===== src/rtl/vram_pkg.sv =====
// Shared constants and request type for the VRAM scan-out / CPU arbiter.
// Combinational definitions only: no latency and no backpressure.
package vram_pkg;
  localparam int ADDR_W       = 16;
  localparam int DATA_W       = 8;
  localparam int H_PIXELS     = 300;
  localparam int V_PIXELS     = 150;
  localparam int H_BITS       = 9;
  localparam int V_BITS       = 8;
  localparam int QDEPTH       = 2;
  localparam int FRAME_PIXELS = H_PIXELS * V_PIXELS;

  typedef struct packed {
    logic              we;
    logic [ADDR_W-1:0] addr;
    logic [DATA_W-1:0] wdata;
  } cpu_req_t;

  typedef enum logic {
    TAG_DISP = 1'b0,
    TAG_CPU  = 1'b1
  } rd_tag_e;
endpackage


===== src/rtl/vram_scan_arbiter_cpu_req_fifo.sv =====
// DEPTH-entry request FIFO; the head is visible combinationally, so a push reaches head_o one cycle later.
// Backpressure: full_o from registered occupancy; a push and a pop on the same full cycle are both taken.
module cpu_req_fifo
  import vram_pkg::*;
#(
  parameter int DEPTH = 2
) (
  input  logic     clk,
  input  logic     rst,
  input  logic     push_i,
  input  cpu_req_t push_dat_i,
  input  logic     pop_i,
  output cpu_req_t head_o,
  output logic     full_o,
  output logic     empty_o
);
  localparam int PTR_W = $clog2(DEPTH);

  cpu_req_t         mem_q [DEPTH];
  logic [PTR_W-1:0] wr_ptr_q, wr_ptr_d, rd_ptr_q, rd_ptr_d;
  logic [PTR_W:0]   count_q, count_d;
  logic             do_push, do_pop;

  assign full_o  = (count_q == (PTR_W+1)'(DEPTH));
  assign empty_o = (count_q == '0);
  assign do_pop  = pop_i && !empty_o;
  assign do_push = push_i && (!full_o || do_pop);
  assign head_o  = mem_q[rd_ptr_q];

  always_comb begin
    wr_ptr_d = wr_ptr_q + PTR_W'(do_push);
    rd_ptr_d = rd_ptr_q + PTR_W'(do_pop);
    count_d  = count_q + (PTR_W+1)'(do_push) - (PTR_W+1)'(do_pop);
  end

  always_ff @(posedge clk) begin
    if (rst) begin
      wr_ptr_q <= '0;
      rd_ptr_q <= '0;
      count_q  <= '0;
    end else begin
      wr_ptr_q <= wr_ptr_d;
      rd_ptr_q <= rd_ptr_d;
      count_q  <= count_d;
    end
  end

  always_ff @(posedge clk) begin
    if (do_push) mem_q[wr_ptr_q] <= push_dat_i;
  end
endmodule


===== src/rtl/vram_scan_arbiter.sv =====
// Single-port VRAM slot arbiter: display fetch on active video, queued CPU requests drain in blanking.
// Pixel and CPU read data one cycle after the access; CPU backpressure via cpu_ready_o (queue not full).
module vram_scan_arbiter
  import vram_pkg::*;
(
  input  logic              clk,
  input  logic              rst,
  input  logic              disp_ena_i,
  input  logic [H_BITS-1:0] col_i,
  input  logic [V_BITS-1:0] row_i,
  input  logic              cpu_valid_i,
  output logic              cpu_ready_o,
  input  logic              cpu_we_i,
  input  logic [ADDR_W-1:0] cpu_addr_i,
  input  logic [DATA_W-1:0] cpu_wdata_i,
  output logic              cpu_rvalid_o,
  output logic [DATA_W-1:0] cpu_rdata_o,
  output logic              mem_en_o,
  output logic              mem_we_o,
  output logic [ADDR_W-1:0] mem_addr_o,
  output logic [DATA_W-1:0] mem_wdata_o,
  input  logic [DATA_W-1:0] mem_rdata_i,
  output logic              pix_valid_o,
  output logic [DATA_W-1:0] pix_data_o,
  output logic              frame_start_o
);
  cpu_req_t          push_req, head;
  logic              full, empty, push, pop, head_in_range, cpu_rd;
  logic [ADDR_W-1:0] disp_addr;

  logic    pix_valid_q, pix_valid_d;
  logic    frame_start_q, frame_start_d;
  logic    rvalid_q, rvalid_d;
  logic    oor_q, oor_d;
  rd_tag_e rd_tag_q, rd_tag_d;

  assign push_req      = '{we: cpu_we_i, addr: cpu_addr_i, wdata: cpu_wdata_i};
  assign cpu_ready_o   = !full;
  assign push          = cpu_valid_i && !full;
  assign pop           = !rst && !disp_ena_i && !empty;
  assign head_in_range = (head.addr < ADDR_W'(FRAME_PIXELS));
  assign cpu_rd        = pop && !head.we;
  assign disp_addr     = ADDR_W'(row_i) * ADDR_W'(H_PIXELS) + ADDR_W'(col_i);

  cpu_req_fifo #(.DEPTH(QDEPTH)) u_fifo (
    .clk       (clk),
    .rst       (rst),
    .push_i    (push),
    .push_dat_i(push_req),
    .pop_i     (pop),
    .head_o    (head),
    .full_o    (full),
    .empty_o   (empty)
  );

  // Out-of-range entries are still popped but never reach the RAM.
  always_comb begin
    mem_en_o    = 1'b0;
    mem_we_o    = 1'b0;
    mem_addr_o  = '0;
    mem_wdata_o = '0;
    if (!rst && disp_ena_i) begin
      mem_en_o   = 1'b1;
      mem_addr_o = disp_addr;
    end else if (pop && head_in_range) begin
      mem_en_o    = 1'b1;
      mem_we_o    = head.we;
      mem_addr_o  = head.addr;
      mem_wdata_o = head.wdata;
    end
  end

  always_comb begin
    pix_valid_d   = disp_ena_i;
    frame_start_d = disp_ena_i && (row_i == '0) && (col_i == '0);
    rvalid_d      = cpu_rd;
    oor_d         = cpu_rd && !head_in_range;
    rd_tag_d      = cpu_rd ? TAG_CPU : TAG_DISP;
  end

  always_ff @(posedge clk) begin
    if (rst) begin
      pix_valid_q   <= 1'b0;
      frame_start_q <= 1'b0;
      rvalid_q      <= 1'b0;
      oor_q         <= 1'b0;
      rd_tag_q      <= TAG_DISP;
    end else begin
      pix_valid_q   <= pix_valid_d;
      frame_start_q <= frame_start_d;
      rvalid_q      <= rvalid_d;
      oor_q         <= oor_d;
      rd_tag_q      <= rd_tag_d;
    end
  end

  assign pix_valid_o   = pix_valid_q;
  assign pix_data_o    = (pix_valid_q && rd_tag_q == TAG_DISP) ? mem_rdata_i : '0;
  assign cpu_rvalid_o  = rvalid_q;
  assign cpu_rdata_o   = (rvalid_q && rd_tag_q == TAG_CPU && !oor_q) ? mem_rdata_i : '0;
  assign frame_start_o = frame_start_q;
endmodule

===== config.mk =====
export PLATFORM = ihp-sg13g2
export DESIGN_NAME = vram_scan_arbiter
export DESIGN_NICKNAME = d
export VERILOG_FILES = /design/src/rtl/vram_pkg.sv /design/src/rtl/vram_scan_arbiter_cpu_req_fifo.sv /design/src/rtl/vram_scan_arbiter.sv
export SDC_FILE = /design/constraint.sdc
export NUM_CORES = 1
export LEC_CHECK = 0
export BUFFER_PORTS_ARGS = -buffer_cell sg13g2_buf_2
export CAP_MARGIN = 20
export CELL_PAD_IN_SITES_DETAIL_PLACEMENT = 1
export CELL_PAD_IN_SITES_GLOBAL_PLACEMENT = 2
export CORE_UTILIZATION = 30
export CTS_CLUSTER_SIZE = 7
export DETAILED_ROUTE_END_ITERATION = 10
export PLACE_DENSITY = 0.68
export SLEW_MARGIN = 20
export SYNTH_ARGS = -nofsm -noshare
export SYNTH_HDL_FRONTEND = slang
export SYNTH_SLANG_ARGS = --single-unit

===== constraint.sdc =====
create_clock -name clk -period 5.5 [get_ports clk]
set_input_delay 1.65 -clock clk [delete_from_list [all_inputs] [get_ports clk]]
set_output_delay 1.65 -clock clk [all_outputs]
set_load 0.03 [all_outputs]

==> run metrics, run 1 <==
status=finished, violations left; violated checks=max-fanout violations; # port buffers=about 100; Synth Warn #=1; # rows=44; Pwr Total=1.72 mW; antenna violations before repair=0; Die W=204 um; post-synthesis instance area=about 8600 um^2; Pwr Density=approximately 160 nW/um^2; Critical Path Sink Type=output port; startpoint types=input port; Simple-Gate Fraction of Synth Area=0.211; detailed-route wire length per cell=around 28 um; Max Slew Vio Count=0; Fmax=around 190 MHz; total internal power=about 1.3 mW; Initial Util=0.305; Max VDD drop=0.00245 V; GRT Util Overall=0.0726; drt via density=5.82; design area=about 11000 um^2; CTS H-tree lvls=4; largest cells by area after synthesis=dfrbpq_1 33%, mux2_1 16%, o21ai_1 5.9%; layout cell share with drive strength beyond 1=0.177; Worst Hold Class=reg2reg; total gr overflow=0; total net switching power=406 uW; I/O pin total=100; largest net degree at the start of global routing=17; Post-CTS Hold Buffers=0; clock skew=0.00464 ns; Tmin final=5.32 ns; WP data arrival=3.67 ns; DR pass1 iterations=4; Main synth FF type=dfrbpq_1; GPL Wtd Cong=roughly 0.55; Final Cycle Share=0.967; routed vias=~4600; final-report hold violation count=0; HPWL after DPL=between 15000 and 20000 um; Comb power frac=0.228; Avg Cell Area, Syn=14.8 um^2; Sink Count=58; first-pass GRT wire length=roughly 35000 um; RSZ-0062 raised after global routing=no; worst stage delay on the critical path=roughly 0.22 ns; Detail Route Antenna Nets=0; DR DRC count=0; area of the core=approximately 28000 um^2; Hold Path Cell Cnt=1; CTS root buffer=buf_8; Net Sw Frac=0.236; Post-Route WL=22400 um; main combinational cell family by area after synthesis=simple AND/OR/NAND/NOR gates; R2R depth=7; Final Setup Violations=0; Die H=around 200 um; Reg power frac=0.421; Post-Synthesis Cells=roughly 580; Worst-Margin Slew=0.433 ns; worst skew pair latency=between 0.2 and 0.3 ns; Initial DRC Count=254; MaxCap Viol Count=0; path type of the worst setup path=in2out; pins over their fanout limit=1; final setup TNS=0 ns; slowest CP cell=nor4_2; post-synthesis xor/xnor area fraction=0.0899; placed inst area=between 10000 and 15000 um^2; ANT cells=0; compound-gate portion of the synthesized area=0.147; Lkg Pwr=approximately 1100 nW; post-synthesis sequential area ratio=0.332; clock share of power=0.351; vias in the first global route=between 4000 and 5000; clock tree buffer depth=2; crit-path cells=buf_2 -> buf_2 -> buf_1 -> and2_1 -> xor2_1 -> a21oi_1 -> a21o_1 -> o21ai_1 -> and2_1 -> o21ai_1 -> xnor2_1 -> nor4_2 -> xnor2_1 -> o21ai_1 -> buf_2; cell taking the most area after synthesis=dfrbpq_1; Synth cell types=32; Tap Cells=0; Area Overhead vs Synth=27.2%; Synth top area share=0.332; full die area=approximately 42000 um^2; post-synthesis mux area share=0.161; Inserted Clock Buffers=17; CTS tree=built; #FFs+latches synth=58; critical path fanouts, max=8; clock transition at the registers of the reported paths=roughly 0.030 ns; CP required=3.85 ns; Final nets=approximately 840; worst rel slew slack=0.827
## registers in the layout, indices dropped and copies added, names as in the netlist
register and flops:
oor_q 1, cpu_rvalid_o 1, frame_start_o 1, u_fifo.rd_ptr_q 1
u_fifo.mem_q 50, u_fifo.count_q 2, u_fifo.wr_ptr_q 1, pix_valid_o 1
## Yosys cell counts, drive strengths merged (8+ instances only)
master / number
nor2: 28
xnor2: 33
nor2b: 18
a21oi: 42
dfrbpq: 58
nor4: 9
xor2: 20
nor3: 25
inv: 17
a21o: 10
and2: 24
mux2: 76
nand2: 41
a221oi: 8
nand2b: 16
a22oi: 12
nand3: 11
buf: 46
o21ai: 56
## cells by family after synthesis
logic type             count (synthesis)
flip-flops                            58
buffers and inverters                 63
AND/OR/NAND/NOR                      200
AO/OA/AOI/OAI                        128
other                                  1
XOR/XNOR                              53
multiplexers                          76
## area by class of cell
| cell class | count | area [um^2] |
|---|---|---|
| clock buffer | 17 | 749 |
| clock inverter | 6 | 32.7 |
| fill | 2044 | 17100 |
| inverter | 17 | 92.5 |
| multi-input combinational | 457 | 5230 |
| sequential | 58 | 2840 |
| tie | 58 | 421 |
| timing repair buffer | 176 | 1520 |
## layer usage
metal,wire (um),GRT usage,vias to the layer above
Metal5,5,0,-
Metal2,12000,0.181,2126
Metal1,-,-,2426
Metal4,213,0,2
Metal3,10300,0.117,41
## through the flow
step | instances | util | hold WS, ns | setup WS (ns)
2_1_floorplan | 636 | - | 0.297 | 0.420
3_3_place_gp | 760 | 0.358 | 0.306 | 0.103
3_5_place_dp | 760 | 0.358 | 0.310 | 0.0965
4_1_cts | 783 | 0.386 | 0.321 | 0.0834
5_1_grt | 789 | 0.389 | 0.328 | 0.00250
6_report | 789 | 0.389 | 0.317 | 0.181
## power by group through the flow
stage,clock network [mW],logic (mW),registers (mW)
final,0.604,0.392,0.723
after global routing,0.634,0.433,0.731
after detailed placement,0,0.390,0.728
after floorplan,0,0.285,0.714
after global placement,0,0.383,0.724
after CTS,0.614,0.392,0.724
## worst max-delay path: cells and delay by family
kind,cells,cell delay [ns]
AND/OR/NAND/NOR,3,0.55
AO/OA/AOI/OAI,5,0.54
buffers and inverters,4,0.53
XOR/XNOR,3,0.39
## placed cells by master (no fill, tap or decap), types with 7 or more instances in the layout
master    instances
nand2b_1         16
xnor2_1          33
nor2b_1          17
xor2_1           20
mux2_1           76
buf_2           114
a21oi_1          42
a22oi_1          12
nor4_1            7
nand2_1          41
a221oi_1          8
buf_1            58
tiehi            58
a21o_1           10
nand3_1          11
nor2_1           27
nor3_1           24
inv_1            23
buf_16           16
o21ai_1          56
dfrbpq_1         58
and2_1           24
## timing repair
action / 4_1_cts / 5_1_grt
endpoints found under the setup margin: 0 / 6
endpoints found under the hold margin: 0 / 0
gates resized for setup: 0 / 7
setup buffers: 0 / 6
## final timing paths
check,start,endpoint,slack [ns]
worst max-delay path,row_i[4],mem_addr_o[14],0.18
worst min-delay path,u_fifo.mem_q[1][13],u_fifo.mem_q[1][13],0.32
worst max register to register,u_fifo.count_q[0],u_fifo.mem_q[0][5],3.86
worst min register to register,u_fifo.mem_q[1][13],u_fifo.mem_q[1][13],0.32
No activity file was read; power rests on OpenSTA's default activity.
==> run 2: changes to the inputs <==
Settings changed: CTS_BUF_LIST set to sg13g2_buf_8.
Clock period 5.5 ns to 5.7 ns, I/O delays scaled along.
==> run 2 against run 1 <==
  * Critical path type unchanged
  * The flow still finishes with violations (max-fanout violations)
  * Clock skew increased by 0.0023 ns
  * Highest routed layer is now Metal4
  * Critical path depth unchanged
  * Non-clock buffer count decreased by 10
  * Global-route usage about the same
  * Die area unchanged
==> run metrics, run 2 (same netlist as run 1, synthesis figures left out) <==
vias in the first global route=5015 (was 4930); Hold Path Cell Cnt=1 (unchanged); max reg flops=50 (unchanged); clock tree buffer depth=2 (unchanged); Tmin final=about 5.5 ns; Inserted Clock Buffers=17 (unchanged); pins over their fanout limit=1 (unchanged); most common cell after layout, fill and taps aside=buf_2 (unchanged); R2R depth=7 (unchanged); I/O pin total=100 (unchanged); CTS root buffer=buf_8 (unchanged); RSZ-0062 raised after global routing=no (unchanged); r2r startpoint=u_fifo.count_q[0] (unchanged); Max Slew Vio Count=0 (unchanged); final setup TNS=0 ns (unchanged); Sink Count=58 (unchanged); Die W=204 um (unchanged); CTS H-tree lvls=4 (unchanged); Net Sw Frac=0.253 (was 0.236); drt via density=5.86 (was 5.82); placed inst area=9940 um^2 (was 10000 um^2); total internal power=1.06 mW (was 1.31 mW); Post-CTS Hold Buffers=0 (unchanged); DR DRC count=0 (unchanged); Fmax=between 150 and 200 MHz; startpoint types=input port (unchanged); Post-Route WL=22500 um (was 22400 um); Final Util=0.371 (was 0.389); Worst Hold Class=reg2reg (unchanged); reg-to-reg endpoint=u_fifo.mem_q[0][11] (was u_fifo.mem_q[0][5]); # rows=44 (unchanged); layout cell share with drive strength beyond 1=0.159 (was 0.177); Final nets=829 (was 839); Lkg Pwr=1080 nW (was 1060 nW); critical path fanouts, max=8 (unchanged); ANT cells=0 (unchanged); antenna violations before repair=0 (unchanged); Critical Path Sink Type=output port (unchanged); total net switching power=359 uW (was 406 uW); Reg power frac=0.491 (was 0.421); Final Cycle Share=0.972; GPL Wtd Cong=0.560 (was 0.550); Reg with most FFs=u_fifo.mem_q (unchanged); HPWL after DPL=18400 um (was 18500 um); clock transition at the registers of the reported paths=0.03 ns (about the same); Top Registers=u_fifo.mem_q (50), u_fifo.count_q (2) (unchanged); Initial Util=0.305 (unchanged); worst rel slew slack=0.809 (was 0.827); # port buffers=99 (unchanged); hold_ws=0.314 ns (was 0.317 ns); CP Launch Point=row_i[5] (was row_i[4]); Comb power frac=0.263 (was 0.228); CTS tree=built (unchanged); clock share of power=0.246 (was 0.351); worst skew pair latency=0.23 ns (was 0.29 ns); full die area=41600 um^2 (unchanged); status=finished, violations left (unchanged); DR pass1 iterations=4 (unchanged); design area=10400 um^2 (was 10900 um^2); Worst-Margin Slew=0.480 ns (was 0.433 ns); CP required=3.99 ns (was 3.85 ns); Tap Cells=0 (unchanged); GRT Util Overall=0.0724 (was 0.0726); clock skew=0.00697 ns (was 0.00464 ns); commonest cells after routing, fill and taps aside=104 x buf_2, 76 x mux2_1, 62 x buf_1 (was 114 x buf_2, 76 x mux2_1, 58 x dfrbpq_1, 58 x tiehi, 58 x buf_1); hold endpoint=u_fifo.mem_q[0][0] (was u_fifo.mem_q[1][13]); Pwr Density=136 nW/um^2 (was 158 nW/um^2); final-report hold violation count=0 (unchanged); detailed-route wire length per cell=28.9 um (was 28.4 um); Final Setup Violations=0 (unchanged); violated checks=max-fanout violations (unchanged); Max VDD drop=0.00114 V (was 0.00245 V); path type of the worst setup path=in2out (unchanged); largest net degree at the start of global routing=17 (unchanged); Die H=204 um (unchanged); hold_sp=u_fifo.mem_q[0][0] (was u_fifo.mem_q[1][13]); Initial DRC Count=227 (was 254); r2r setup slk=4.09 ns (was 3.86 ns); total gr overflow=0 (unchanged); MaxCap Viol Count=0 (unchanged); first-pass GRT wire length=34700 um (was 34500 um); routed vias=4568 (was 4595); Detail Route Antenna Nets=0 (unchanged); WP data arrival=3.83 ns (was 3.67 ns); Area Overhead vs Synth=21.4% (was 27.2%); area of the core=28000 um^2 (unchanged)
-- run 2: worst max-delay path, cell delays in order --
cell	delay, ns
buf_2	0.09
buf_2	0.12
buf_2	0.12
nor2_1	0.23
a21oi_1	0.13
a22oi_1	0.16
xnor2_1	0.14
mux2_1	0.15
nand3b_1	0.10
o21ai_1	0.16
xnor2_1	0.15
nor4_2	0.22
xnor2_1	0.11
o21ai_1	0.09
buf_2	0.14
-- run 2: what timing repair did --
action,4_1_cts,5_1_grt
setup buffers,0,3
resized for setup,0,1
endpoints found under the setup margin,0,5
-- run 2: power groups by stage --
stage          clock, mW  combinational (mW)  sequential [mW]
2_1_floorplan          0               0.275            0.689
3_3_place_gp           0               0.366            0.698
3_5_place_dp           0               0.371            0.702
4_1_cts            0.357               0.374            0.698
5_1_grt            0.373               0.412            0.704
6_report           0.349               0.372            0.697
-- run 2: metal layers --
metal | track usage | part of all wire | wire length [um] | up-vias
Metal1 | - | - | - | 2408
Metal5 | 0 | 0 | 0 | -
Metal3 | 0.118 | 0.45 | 10200 | 63
Metal4 | 0.00150 | 0.015 | 337 | 0
Metal2 | 0.176 | 0.53 | 11900 | 2097
-- run 2: worst max path at each step --
stage,end,depth (start not counted)
6_report,mem_addr_o[14],15
5_1_grt,mem_addr_o[15],15
4_1_cts,mem_addr_o[14],13
3_5_place_dp,mem_addr_o[14],13
3_3_place_gp,mem_addr_o[14],15
2_1_floorplan,mem_addr_o[14],13
-- run 2: layout make-up --
| class | count | area, um^2 |
|---|---|---|
| clock inverter | 6 | 32.7 |
| timing repair buffer | 166 | 1390 |
| inverter | 17 | 92.5 |
| sequential | 58 | 2840 |
| fill | 2107 | 17600 |
| tie | 58 | 421 |
| multi-input combinational | 457 | 5210 |
| clock buffer | 17 | 401 |
-- run 2: stage by stage --
step | std cells | power [mW] | setup WS (ns)
after floorplan | 636 | 0.963 | 0.500
after global placement | 753 | 1.06 | 0.180
after detailed placement | 753 | 1.07 | 0.169
after CTS | 776 | 1.43 | 0.154
after global routing | 779 | 1.49 | 0.00950
final | 779 | 1.42 | 0.157
